===== src/rtl/led_pattern_player_pkg.sv =====
// Shared constants for the LED pattern player: FSM encodings, direction values
// and default geometry of the pattern ROM and step timer.
package led_pattern_player_pkg;

  localparam logic [1:0] ST_IDLE = 2'd0;
  localparam logic [1:0] ST_PLAY = 2'd1;
  localparam logic [1:0] ST_HOLD = 2'd2;

  localparam logic DIR_FWD = 1'b0;
  localparam logic DIR_REV = 1'b1;

  localparam int NUM_PATTERNS_DEF = 18;
  localparam int ADDR_W_DEF       = 5;
  localparam int DATA_W_DEF       = 10;
  localparam int BASE_DIV_DEF     = 12_500_000;
  localparam int SPEED_W          = 2;

  // Counter width able to hold the slowest period, BASE_DIV << 3.
  function automatic int period_width(input int base_div);
    return $clog2((base_div << ((1 << SPEED_W) - 1)) + 1);
  endfunction

endpackage


===== src/rtl/led_pattern_player_if.sv =====
// Board-side controls, ROM bus and LED outputs of the pattern player.
// slave = the player itself, master = whatever drives controls and the ROM.
interface led_pattern_player_if #(
  parameter int ADDR_W = 5,
  parameter int DATA_W = 10
);

  logic              run;
  logic              step;
  logic              restart;
  logic              dir;
  logic [1:0]        speed;
  logic [ADDR_W-1:0] rom_addr;
  logic [DATA_W-1:0] rom_data;
  logic [DATA_W-1:0] led;
  logic              step_tick;
  logic              wrap;

  modport master (
    output run, step, restart, dir, speed, rom_data,
    input  rom_addr, led, step_tick, wrap
  );

  modport slave (
    input  run, step, restart, dir, speed, rom_data,
    output rom_addr, led, step_tick, wrap
  );

endinterface


===== src/rtl/led_pattern_player_step_prescaler.sv =====
// Step timer: counts 0..period-1 while enabled and flags the terminal count.
// The compare is against the live period so a speed change acts at once.
module step_prescaler #(
  parameter int CNT_W = 6
) (
  input  logic             clk,
  input  logic             rst_n,
  input  logic             clr,
  input  logic             en,
  input  logic [CNT_W-1:0] period,
  output logic             terminal
);

  logic [CNT_W-1:0] count;

  // ">=" rather than "==" so a shortened period never lets the count run past it.
  assign terminal = (count >= (period - CNT_W'(1)));

  // NOTE: sequential state is updated with <= so every flop samples pre-edge values.
  always_ff @(posedge clk) begin
    if (!rst_n) begin
      count <= '0;
    end else if (clr) begin
      count <= '0;
    end else if (en) begin
      count <= terminal ? '0 : count + CNT_W'(1);
    end
  end

endmodule


===== src/rtl/led_pattern_player.sv =====
// Plays a combinational pattern ROM onto the LEDs: run/hold/step/restart FSM,
// wrapping address counter driven by the step timer, and a registered LED stage.
module led_pattern_player
  import led_pattern_player_pkg::*;
#(
  parameter int NUM_PATTERNS = NUM_PATTERNS_DEF,
  parameter int ADDR_W       = ADDR_W_DEF,
  parameter int DATA_W       = DATA_W_DEF,
  parameter int BASE_DIV     = BASE_DIV_DEF
) (
  input  logic                 clk,
  input  logic                 rst_n,
  led_pattern_player_if.slave  bus
);

  localparam int              CNT_W     = period_width(BASE_DIV);
  localparam logic [ADDR_W-1:0] LAST_ADDR = ADDR_W'(NUM_PATTERNS - 1);

  logic [1:0]        state;
  logic [CNT_W-1:0]  period;
  logic              pre_en;
  logic              pre_clr;
  logic              terminal;
  logic              advance;
  logic              at_end;
  logic [ADDR_W-1:0] next_addr;

  assign period = CNT_W'(BASE_DIV) << bus.speed;

  step_prescaler #(
    .CNT_W (CNT_W)
  ) u_prescaler (
    .clk      (clk),
    .rst_n    (rst_n),
    .clr      (pre_clr),
    .en       (pre_en),
    .period   (period),
    .terminal (terminal)
  );

  // NOTE: every always_comb output gets a default first, so no path can infer a latch.
  always_comb begin
    pre_en    = 1'b0;
    advance   = 1'b0;
    at_end    = 1'b0;
    next_addr = bus.rom_addr;

    if (!bus.restart) begin
      pre_en  = (state == ST_PLAY) && bus.run;
      advance = ((state == ST_PLAY) && bus.run && terminal) ||
                ((state == ST_HOLD) && !bus.run && bus.step);
    end

    if (bus.dir == DIR_FWD) begin
      at_end    = (bus.rom_addr == LAST_ADDR);
      next_addr = at_end ? '0 : bus.rom_addr + ADDR_W'(1);
    end else begin
      at_end    = (bus.rom_addr == '0);
      next_addr = at_end ? LAST_ADDR : bus.rom_addr - ADDR_W'(1);
    end
  end

  // Prescaler is held at zero whenever it is not actively timing a PLAY step.
  assign pre_clr = !pre_en;

  always_ff @(posedge clk) begin
    if (!rst_n) begin
      state <= ST_IDLE;
    end else if (bus.restart) begin
      state <= ST_IDLE;
    end else begin
      case (state)
        ST_IDLE: if (bus.run)  state <= ST_PLAY;
        ST_PLAY: if (!bus.run) state <= ST_HOLD;
        ST_HOLD: if (bus.run)  state <= ST_PLAY;
        default:               state <= ST_IDLE;
      endcase
    end
  end

  always_ff @(posedge clk) begin
    if (!rst_n) begin
      bus.rom_addr  <= '0;
      bus.led       <= '0;
      bus.step_tick <= 1'b0;
      bus.wrap      <= 1'b0;
    end else begin
      bus.led       <= (state == ST_IDLE) ? '0 : bus.rom_data;
      bus.step_tick <= advance;
      bus.wrap      <= advance && at_end;
      if (bus.restart || (state == ST_IDLE)) begin
        bus.rom_addr <= '0;
      end else if (advance) begin
        bus.rom_addr <= next_addr;
      end
    end
  end

  a_addr_in_range : assert property (@(posedge clk) disable iff (!rst_n)
    int'(bus.rom_addr) < NUM_PATTERNS);

  a_wrap_with_tick : assert property (@(posedge clk) disable iff (!rst_n)
    bus.wrap |-> bus.step_tick);

endmodule

===== src/flat_wrapper.sv =====
// flat-port wrapper written by rule: the top's interface ports become plain ports
module led_pattern_player_flat import led_pattern_player_pkg::*;
#(
  parameter int NUM_PATTERNS = NUM_PATTERNS_DEF,
  parameter int ADDR_W       = ADDR_W_DEF,
  parameter int DATA_W       = DATA_W_DEF,
  parameter int BASE_DIV     = BASE_DIV_DEF
)
  (clk, rst_n, bus_run, bus_step, bus_restart, bus_dir, bus_speed, bus_rom_data, bus_rom_addr, bus_led, bus_step_tick, bus_wrap);
  led_pattern_player_if #(.ADDR_W(ADDR_W), .DATA_W(DATA_W)) bus_i ();
  input  logic clk;
  input  logic rst_n;
  input wire logic [$bits(bus_i.run)-1:0] bus_run;
  input wire logic [$bits(bus_i.step)-1:0] bus_step;
  input wire logic [$bits(bus_i.restart)-1:0] bus_restart;
  input wire logic [$bits(bus_i.dir)-1:0] bus_dir;
  input wire logic [$bits(bus_i.speed)-1:0] bus_speed;
  input wire logic [$bits(bus_i.rom_data)-1:0] bus_rom_data;
  output wire logic [$bits(bus_i.rom_addr)-1:0] bus_rom_addr;
  output wire logic [$bits(bus_i.led)-1:0] bus_led;
  output wire logic [$bits(bus_i.step_tick)-1:0] bus_step_tick;
  output wire logic [$bits(bus_i.wrap)-1:0] bus_wrap;
  assign bus_i.run = bus_run;
  assign bus_i.step = bus_step;
  assign bus_i.restart = bus_restart;
  assign bus_i.dir = bus_dir;
  assign bus_i.speed = bus_speed;
  assign bus_i.rom_data = bus_rom_data;
  assign bus_rom_addr = bus_i.rom_addr;
  assign bus_led = bus_i.led;
  assign bus_step_tick = bus_i.step_tick;
  assign bus_wrap = bus_i.wrap;
  led_pattern_player #(.NUM_PATTERNS(NUM_PATTERNS), .ADDR_W(ADDR_W), .DATA_W(DATA_W), .BASE_DIV(BASE_DIV)) u_core (.clk(clk), .rst_n(rst_n), .bus(bus_i));
endmodule

===== config.mk =====
export PLATFORM = asap7
export DESIGN_NAME = led_pattern_player_flat
export DESIGN_NICKNAME = d
export VERILOG_FILES = /design/src/rtl/led_pattern_player_pkg.sv /design/src/rtl/led_pattern_player_if.sv /design/src/rtl/led_pattern_player_step_prescaler.sv /design/src/rtl/led_pattern_player.sv /design/src/flat_wrapper.sv
export SDC_FILE = /design/constraint.sdc
export NUM_CORES = 1
export LEC_CHECK = 0
export ABC_AREA = 1
export BUFFER_PORTS_ARGS = -buffer_cell BUFx2_ASAP7_75t_R
export CAP_MARGIN = 10
export CORE_UTILIZATION = 30
export CORNER = BC
export CTS_CLUSTER_SIZE = 16
export DETAILED_ROUTE_END_ITERATION = 8
export PLACE_DENSITY = 0.58
export SYNTH_ARGS = -nofsm -noshare
export SYNTH_HDL_FRONTEND = slang
export SYNTH_SLANG_ARGS = --single-unit

===== constraint.sdc =====
# times in ps, capacitances in fF
create_clock -name clk -period 285 [get_ports clk]
set_input_delay 57 -clock clk [delete_from_list [all_inputs] [get_ports clk]]
set_output_delay 57 -clock clk [all_outputs]
set_load 2 [all_outputs]

# After elaboration in Yosys (flattened, before gate mapping)
# Cells that the tools add are included.
# totals
ff_bits,46
inputBits,18
out_inout_bits,17
word_cells,45
# op_classes
addsub,4
magnitude_cmp,1
n_eq_ne,5
n_shift,1
n_mux,9
bitwise,2
n_reduce_logical,17
# op_table
cell,count
adder 27 x 1 -> 27 bit (second input constant),1
>= comparator 27 bit,1
<< shifter 24 x 2 -> 27 bit (first input constant),1
subtractor 27 x 1 -> 27 bit (second input constant),1
2-to-1 mux 5 bit,3
OR reduction 2 bit,5
adder 5 x 1 -> 5 bit (second input constant),1
equality test 5 bit (second input constant),1
logical AND 1 bit,5
zero test 5 bit,1
subtractor 5 x 1 -> 5 bit (second input constant),1
2-to-1 mux 2 bit,2
one-hot mux 2 bit (2 select lines),1
AND reduction 2 bit,2
2-to-1 mux 1 bit,3
equality test 2 x 1 -> 1 bit (second input constant),1
equality test 2 bit (second input constant),1
zero test 2 bit,1
logical OR 1 bit,2
inequality test 2 x 1 -> 1 bit (second input constant),1
inequality test 2 bit (second input constant),1
NOT 1 bit,2
zero test 1 bit,1

# Depth between registers and ports, before layout
# Gate-level depths: netlist (run 1).
# depth
ltp_word,7
mapped_depth,14

# Hierarchy
# Synthesis (run 1) repeated with hierarchy kept, for this count alone.
# hier_totals
hier_cells,607
hier_area_um2,67.928
# modules_own_cells
mod,n_inst,cells_each,area_each_um2,seq_area_each_um2
step_prescaler,1,480,52.648,7.873
led_pattern_player,1,127,15.280,5.540

# Worst setup path before layout (run 1)
# OpenSTA, ideal clock, no wires.
# synth_path
path_kind,input to register
startpoint,input bus_speed[0]
endpoint,register u_core.u_prescaler.count[5]
setup_ps,15.3
t_arrival_ps,254.0
required_time_ps,269.7
setup_slack_ps,15.7
path_stages,13
path_buffers,2
cell_sequence,BUFx6f > NAND2x2 > XOR2x1 > NOR2x2 > NAND2x2 > NOR2x2 > NAND2x2 > NOR2x2 > INVx4 > NAND3x2 > BUFx12f > AO21x2 > NOR2x2
# synth_between
elab_chain_len,4
# synth_rtl
item,line_no,text
start: declaration,flat_wrapper.sv:17,input wire logic [$bits(bus_i.speed)-1:0] bus_speed;
<< shifter 24 x 2 -> 27 bit,led_pattern_player.sv:28,assign period = CNT_W'(BASE_DIV) << bus.speed;
subtractor 27 x 1 -> 27 bit,led_pattern_player_step_prescaler.sv:17,assign terminal = (count >= (period - CNT_W'(1)));
>= comparator 27 bit,led_pattern_player_step_prescaler.sv:17,
OR reduction 2 bit (no line),--,
end signal: assignment,led_pattern_player_step_prescaler.sv:26,count <= terminal ? '0 : count + CNT_W'(1);
end: declaration,led_pattern_player_step_prescaler.sv:14,logic [CNT_W-1:0] count;
# Every way passes these cells.
# A chain may end at the register's enable or synchronous reset.

# Worst setup path in the final report (run 1)
# layout_path
startpoint,register u_core.u_prescaler.count[0]
endpoint,register u_core.u_prescaler.count[25]
# layout_between
elab_chain_len,2
elab_cells_between_ends,3
cone_classes,1 x add/sub; 1 x order compare; 1 x reduce/logical
# layout_rtl
item,line_no
>= comparator 27 bit,led_pattern_player_step_prescaler.sv:17
OR reduction 2 bit (no line),--
# Several ways; a longest one is shown, not always the timed one.

==> results of run 1 <==
-- final timing paths --
kind                                              startpoint  slack [ps]                           end
worst min register to register  u_core.u_prescaler.count[26]          47  u_core.u_prescaler.count[26]
worst min-delay path                         bus_rom_data[6]          35             u_core.bus.led[6]
worst max-delay path             u_core.u_prescaler.count[0]          35  u_core.u_prescaler.count[25]
worst max register to register   u_core.u_prescaler.count[0]          35  u_core.u_prescaler.count[25]
-- metal layers --
layer,global-route usage,wire [µm]
M2,0.101,277
M3,0.0936,335
M4,0.0236,72
M5,0.0139,18
M6,0,0
M7,0,0
-- synth_stat cells (2+ instances only) --
| cell | instances |
|---|---|
| AND2x2_ASAP7_75t_R | 8 |
| AND3x1_ASAP7_75t_R | 5 |
| AND4x1_ASAP7_75t_R | 3 |
| AND5x1_ASAP7_75t_R | 5 |
| AO21x1_ASAP7_75t_R | 12 |
| AO21x2_ASAP7_75t_R | 3 |
| AOI21x1_ASAP7_75t_R | 13 |
| AOI22x1_ASAP7_75t_R | 2 |
| BUFx12f_ASAP7_75t_R | 2 |
| BUFx2_ASAP7_75t_R | 4 |
| DFFHQNx1_ASAP7_75t_R | 46 |
| INVx1_ASAP7_75t_R | 64 |
| INVx2_ASAP7_75t_R | 2 |
| MAJx2_ASAP7_75t_R | 2 |
| NAND2x1_ASAP7_75t_R | 33 |
| NAND2x2_ASAP7_75t_R | 3 |
| NAND3x1_ASAP7_75t_R | 6 |
| NOR2x1_ASAP7_75t_R | 49 |
| NOR2x2_ASAP7_75t_R | 7 |
| NOR3x1_ASAP7_75t_R | 2 |
| OA211x2_ASAP7_75t_R | 12 |
| OA21x2_ASAP7_75t_R | 4 |
| OAI21x1_ASAP7_75t_R | 22 |
| OR2x2_ASAP7_75t_R | 3 |
| OR4x1_ASAP7_75t_R | 6 |
| XNOR2x2_ASAP7_75t_R | 6 |
| XOR2x2_ASAP7_75t_R | 12 |
-- flip-flops by register name (all words and copies together), names as in the netlist --
signal / cells
u_core.u_prescaler.count: 27
u_core.bus.led: 10
u_core.bus.rom_addr: 5
u_core.state: 2
u_core.bus.step_tick: 1
u_core.bus.wrap: 1
-- where the power goes --
group / leakage, nW / switching [W] / internal [W] / total (W)
registers: 7.58 / 0.000000733 / 0.000243 / 0.000244
clock network: 0.609 / 0.0000845 / 0.0000586 / 0.000143
logic: 22.1 / 0.0000219 / 0.0000162 / 0.0000382
total: 30.3 / 0.000107 / 0.000318 / 0.000425
-- cell families after synthesis --
logic type,synth area share
buf+inv,0.0959
xor+xnor,0.0725
fa+ha+maj,0.00621
flops,0.317
simple gates,0.315
compound gates,0.193
-- critical path, cell delays in order, from the launching register on --
cell                  delay [ps]
DFFHQNx1_ASAP7_75t_R          49
NOR2x1_ASAP7_75t_R            16
NAND2x1_ASAP7_75t_R           16
NOR2x1_ASAP7_75t_R            15
NAND2x1_ASAP7_75t_R           19
OR4x1_ASAP7_75t_R             32
NOR2x1_ASAP7_75t_R            21
INVx1_ASAP7_75t_R             13
NOR2x1_ASAP7_75t_R            12
AND2x2_ASAP7_75t_R            20
XOR2x2_ASAP7_75t_R            21
NOR2x1_ASAP7_75t_R             7
-- area by class of cell --
cell class / instances / area (µm²) / share of cell area
Multi-Input combinational cell: 226 / 24.8 / 0.514
Sequential cell: 46 / 13.4 / 0.278
Timing Repair Buffer: 48 / 3.70 / 0.0768
Inverter: 67 / 3.00 / 0.0623
Tap cell: 86 / 2.51 / 0.0520
Clock buffer: 7 / 0.700 / 0.0145
Clock inverter: 1 / 0.117 / 0.00242
-- through the flow --
stage | setup WS (ps) | cell area, µm²
floorplan | 15.7 | 42.3
CTS | 33.5 | 48.2
global route | 24.0 | 48.2
finish | 35.2 | 48.2
global placement | 2.39 | 47.4
detailed placement | -0.512 | 47.4
==> metrics.sh, run 1 <==
STATIC-LEAKAGE-POWER_nW=30.3
FINAL_ANTENNA_DIODE_COUNT=0
CLKLATENCYLATEPIN_PS=44
NUMBER_OF_SYNTHESIS_WARNINGS=1
PLACE.DETAILED.INSTANCES=473
SHARE_OF_SYNTHESIZED_FLIP_FLOPS_WITH_AN_ASYNCHRONOUS_SET_OR_RESET=0
SYNTHESIS.NETS=365
AREA_GROWTH_PCT=14.1
FINAL_UTIL=0.351
WORST-ENDPOINT-REQUIRED_PS=322
RATIO_OF_CELLS_WITH_DRIVE_ABOVE_1_IN_THE_FINAL_LAYOUT=0.306
DIE_WD_UM=13.9
ROUTED_VIA_DENSITY=5.77
PERIOD_UTILISATION_LAYOUT=0.877
WORSTPATHMAXFANOUT=6
WHS_PATH_DEPTH=2
LAYOUT.NETS=412
CLK_TRANSITION_REPORTED_PATHS_PS=20
SYNTH_FF_TYPE='DFFHQNx1_ASAP7_75t_R'
MAXCAPVIOLCOUNT=0
REPORT.FINAL.SLEW_VIOL_COUNT=0
YOSYSTOPAREACELLSHARE=0.317
IO_PINS=35
DRT.ANTENNA.VIOLATING_NETS=0
DRTITER0DRC=54
AVGROUTEDWIREPERCELL_UM=1.46
TRITONCTS='built'
LAYOUT_SKEW_PS=3.72
YOSYS_REGISTER_BITS=46
GPL.FINAL_WEIGHTED_CONGESTION=0.536
START_KIND='flop'
HOLD_SLACK_PS=34.6
TRITONCTS_BUFFERS=5
GRT-OVFL-TOTAL=0
FIRST_GLOBAL_VIAS=2723
PEAK_SUPPLY_DROP_mV=2.69
GRT_START_MAX_NET_PINS=15
ROWS=43
TRACK_USAGE=0.0475
RUN_STATUS='finished clean'
CTS_SETUP_BUFFERS=0
CLASS_OF_THE_TIGHTEST_HOLD_OR_REMOVAL_CHECK='in2reg'
NUM_VIAS=2775
PORT_BUFFERS=34
FINALSETUPVIOLCOUNT=0
CRITICAL_PATH.ENDPOINT_TYPE='flop'
NETLIST_TOP_CELLS_AREA='DFFHQNx1_ASAP7_75t_R 32%, NOR2x1_ASAP7_75t_R 10%, NAND2x1_ASAP7_75t_R 6.8%'
SEQ_AREA_FRAC_SYNTH=0.317
FIN_CELLS=481
COREAREA_UM2=137
P_TOTAL_W=0.000425
CTS-RESIZED-GATES=0
SYNTH_CELLS=347
FMAX_MHz=4000
HEADROOM_TO_THE_MAX_SLEW_LIMIT=0.816
RSZ0062_AT_GRT='no'
EFFECTIVE_UTILIZATION_AT_FLOORPLAN=0.308
DRT_PRE_ANTENNA_ITERS=4
HTREE_NUM_LEVELS=2
LAYOUT_MIN_CYCLE_TIME_PS=250
GRT_FIRST_PASS_WIRELENGTH_UM=1200
WORSTMARGINPINSLEW_PS=58.8
SYN_AREA_UM2=42.3
POST_DP_HPWL_UM=579
DIE_H_UM=13.9
MOSTFREQUENTLAYOUTCELLS='64 x INVx1_ASAP7_75t_R, 49 x NOR2x1_ASAP7_75t_R, 46 x DFFHQNx1_ASAP7_75t_R'
WORSTSETUPPATHTYPE='reg2reg'
REMAINING_DRC_ERRORS=0
FILLER_CELL_COUNT=673
POSTCTSHOLDBUFS=0
REPORT.FINAL.HOLD_VIOL_COUNT=0
SYNTH_CELL_TYPE_COUNT=38
WORSTREGTOREGCELLS=11
DIEAREA_UM2=192
SYNTH_LARGEST_AREA_CELL='DFFHQNx1_ASAP7_75t_R'
CLOCK_SINKS=46
WORST_EP_ARRIVAL_PS=287
CLOCK-ROOT-BUFFER='BUFx4_ASAP7_75t_R'
CLOCK_PATH_BUFFERS=2
POWERDENSITY_nW_PER_UM2=8820
SYN-MEAN-INSTANCE-AREA_UM2=0.122
ROUTED_WIRE_LENGTH_UM=704
FIN_TNS_SETUP_PS=0
MOSTFREQUENTLAYOUTCELL='INVx1_ASAP7_75t_R'
Power figures use the tool's default switching activity.
==> run 2, diff against run 1 <==
--- a/config.mk
+++ b/config.mk
@@ -5,13 +5,15 @@
 export SDC_FILE = /design/constraint.sdc
 export NUM_CORES = 1
 export LEC_CHECK = 0
-export ABC_AREA = 1
+export ABC_AREA = 0
 export BUFFER_PORTS_ARGS = -buffer_cell BUFx2_ASAP7_75t_R
 export CAP_MARGIN = 10
 export CORE_UTILIZATION = 30
 export CORNER = BC
 export CTS_CLUSTER_SIZE = 16
 export DETAILED_ROUTE_END_ITERATION = 8
+export GPL_ROUTABILITY_DRIVEN = 0
+export GPL_TIMING_DRIVEN = 0
 export PLACE_DENSITY = 0.58
 export SYNTH_ARGS = -nofsm -noshare
 export SYNTH_HDL_FRONTEND = slang
==> run 2 against run 1 <==
Synthesized cell count is 2.0% lower. Register-to-register slack worse by 29 ps. Via count is 11% higher. Flip-flop and latch count stayed put. Highest routed layer unchanged.
==> metrics.sh, run 2 <==
FIRST_GLOBAL_VIAS=2838
SYN-MEAN-INSTANCE-AREA_UM2=0.124
POWERDENSITY_nW_PER_UM2=8340
WORST_EP_ARRIVAL_PS=316
POST_DP_HPWL_UM=587
DIEAREA_UM2=192
POWER_SWITCHING_W=0.0000940
SYNTHESIS.NETS=358
WORSTMARGINPINSLEW_PS=45.5
GRT_START_MAX_NET_PINS=14
CRITICAL_PATH.STARTPOINT='u_core.u_prescaler.count[4]'
FINAL_ANTENNA_DIODE_COUNT=0
FMAX_MHz=3590
STATIC-LEAKAGE-POWER_nW=33.5
ROUTED_VIA_DENSITY=6.49
MAXCAPVIOLCOUNT=0
NUMBER_OF_SYNTHESIS_WARNINGS=1
WHS_ENDPOINT='u_core.bus.led[1]'
MOSTFREQUENTLAYOUTCELLS='53 x BUFx2_ASAP7_75t_R, 46 x DFFHQNx1_ASAP7_75t_R, 34 x INVx1_ASAP7_75t_R'
CLOCK_SINKS=46
HEADROOM_TO_THE_MAX_SLEW_LIMIT=0.858
CRITICAL_PATH.TOP_DELAY_FAMILY='simple AND/OR/NAND/NOR gates'
ROUTED_WIRE_LENGTH_UM=783
AREA_GROWTH_PCT=15.2
ROWS=43
LARGEST_REGISTERS='u_core.u_prescaler.count x27, u_core.bus.led x10, u_core.bus.rom_addr x5'
SYNTH_CELLS=340
HTREE_NUM_LEVELS=2
DIE_H_UM=13.9
YOSYS_REGISTER_BITS=46
PORT_BUFFERS=32
REPORT.FINAL.SLEW_VIOL_COUNT=0
WORSTPATHMAXFANOUT=7
LAYOUT_SKEW_PS=2.57
LARGEST_REGISTER='u_core.u_prescaler.count'
SYNTH_CELL_TYPE_COUNT=42
CLASS_OF_THE_TIGHTEST_HOLD_OR_REMOVAL_CHECK='in2reg'
SYN_AREA_UM2=42.2
WORSTREGTOREGCELLS=10
TRITONCTS='built'
SYNTH_LARGEST_AREA_CELL='DFFHQNx1_ASAP7_75t_R'
FINAL_UTIL=0.354
INTPOWER_W=0.000312
COUNT_LEADER_SYNTH='DFFHQNx1_ASAP7_75t_R'
CLKLATENCYLATEPIN_PS=43
IO_PINS=35
REGTOREGSETUPSLACK_PS=6
SEQ_POWER_SHARE=0.602
CRITICAL_PATH_BUF_INV_COUNT=3
PERIOD_UTILISATION_LAYOUT=0.978
CRIT_PATH_CELL_COUNT=10
TIMING.CRITICAL_PATH.SLOWEST_CELL_DELAY_PS=41
DRT_PRE_ANTENNA_ITERS=4
SEQ_AREA_FRAC_SYNTH=0.318
CRITICAL_PATH.ENDPOINT_TYPE='flop'
CLOCK_PATH_BUFFERS=2
DRT.ANTENNA.VIOLATING_NETS=0
WORSTPATHCELLLIST='OR5x1 > BUFx3 > OR5x1 > BUFx6f > OR4x1 > BUFx6f > OR4x2 > OR2x6 > OAI21x1 > AND3x2'
WORST-ENDPOINT-REQUIRED_PS=322
MOSTFREQUENTLAYOUTCELL='BUFx2_ASAP7_75t_R'
DIE_WD_UM=13.9
AVGROUTEDWIREPERCELL_UM=1.65
NUM_VIAS=3078
REGTOREGSTARTPOINT='u_core.u_prescaler.count[4]'
WORSTSETUPPATHTYPE='reg2reg'
REGTOREGENDPOINT='u_core.u_prescaler.count[26]'
LAYOUT_MIN_CYCLE_TIME_PS=279
SYNTH_FF_TYPE='DFFHQNx1_ASAP7_75t_R'
CLOCK-ROOT-BUFFER='BUFx4_ASAP7_75t_R'
FINALSETUPVIOLCOUNT=0
YOSYSTOPAREACELLSHARE=0.318
GRT_FIRST_PASS_WIRELENGTH_UM=1280
TRITONCTS_BUFFERS=5
HOLD_SLACK_PS=24.4
POWER.COMBINATIONAL.FRACTION=0.076
RUN_STATUS='finished clean'
REPORT.FINAL.HOLD_VIOL_COUNT=0
SHARE_OF_SYNTHESIZED_FLIP_FLOPS_WITH_AN_ASYNCHRONOUS_SET_OR_RESET=0
NETLIST_TOP_CELLS_COUNT='46 x DFFHQNx1_ASAP7_75t_R, 34 x INVx1_ASAP7_75t_R, 25 x AND3x1_ASAP7_75t_R'
POWER_SWITCHING_SHARE=0.232
NETLIST_TOP_CELLS_AREA='DFFHQNx1_ASAP7_75t_R 32%, AND3x1_ASAP7_75t_R 5.2%, AND4x1_ASAP7_75t_R 4.6%'
GRT-OVFL-TOTAL=0
TRACK_USAGE=0.0498
CP_SLOWEST_CELL='DFFHQNx1_ASAP7_75t_R'
DRTITER0DRC=33
LAYOUT.NETS=406
REMAINING_DRC_ERRORS=0
RSZ0062_AT_GRT='no'
RATIO_OF_CELLS_WITH_DRIVE_ABOVE_1_IN_THE_FINAL_LAYOUT=0.412
COREAREA_UM2=137
START_KIND='flop'
CLK_TRANSITION_REPORTED_PATHS_PS=19
PEAK_SUPPLY_DROP_mV=3.03
EFFECTIVE_UTILIZATION_AT_FLOORPLAN=0.307
LARGEST_REG_FLOPS=27
CTS-RESIZED-GATES=0
ORIGIN_OF_THE_WORST_MIN_DELAY_PATH='bus_rom_data[1]'
WHS_PATH_DEPTH=2
FRACTION_OF_POWER_CONSUMED_BY_THE_CLOCK_NETWORK=0.322
## run 2: changes by cell type in the layout (fill, tap and decap cells not counted), sizes merged, moves of 13 or more
cell	before	now
AND3	5	27
OR3	1	25
AOI21	13	0
NAND2	36	16
INV	68	35
NOR2	56	11
BUF	55	76
AND4	3	22
## run 2: what timing repair did
item	4_1_cts	5_1_grt
pin swaps	1	0
hold buffers	0	0
setup endpoints to repair	2	2
setup buffers	6	3
## run 2: cell families (layout without fill, tap and decap cells)
logic type / Yosys count / in the layout / synth area share
xor+xnor: 18 / 18 / 0.0687
compound gates: 60 / 60 / 0.175
simple gates: 153 / 153 / 0.349
buf+inv: 63 / 111 / 0.0902
flops: 46 / 46 / 0.318
## run 2: layout make-up
| cell class | instances | area [µm²] |
|---|---|---|
| buffer | 29 | 2.35 |
| clock buffer | 6 | 0.627 |
| clock inverter | 1 | 0.0729 |
| fill | 661 | 88.7 |
| inverter | 34 | 1.49 |
| multi-input combinational | 231 | 25.0 |
| sequential | 46 | 13.4 |
| tap | 86 | 2.51 |
| timing repair buffer | 41 | 3.12 |
## run 2: metal layers
metal	global-route usage	wire (µm)
M5	0.0154	27
M6	0	0
M3	0.0992	376
M4	0.0152	56
M7	0	0
M2	0.113	323
## run 2: metrics by stage
stage          std cells  setup slack [ps]  TNS, ps  power (W)  cell area [µm²]
3_5_place_dp         458             -37.0     -705   0.000285             47.1
4_1_cts              471              4.56        0   0.000411             48.4
6_report             474              6.37        0   0.000406             48.6
5_1_grt              474            0.0664        0   0.000417             48.6
3_3_place_gp         458             -37.9     -725   0.000284             47.1
2_1_floorplan        340             0.140        0   0.000276             42.3
## run 2: how the worst max path moves through the flow
| stage | to | slack (ps) |
|---|---|---|
| after global placement | u_core.u_prescaler.count[26] | -38 |
| after CTS | u_core.u_prescaler.count[26] | 5 |
| after detailed placement | u_core.u_prescaler.count[25] | -37 |
| final | u_core.u_prescaler.count[26] | 6 |
| after floorplan | u_core.u_prescaler.count[26] | 0.1 |
| after global routing | u_core.u_prescaler.count[26] | 0.07 |
## run 2: power by group through the flow
stage,Combinational (W),Sequential [W],Clock (W)
global route,0.0000322,0.000244,0.000141
global placement,0.0000306,0.000254,0
detailed placement,0.0000307,0.000254,0
CTS,0.0000309,0.000244,0.000136
floorplan,0.0000225,0.000254,0
finish,0.0000309,0.000244,0.000131
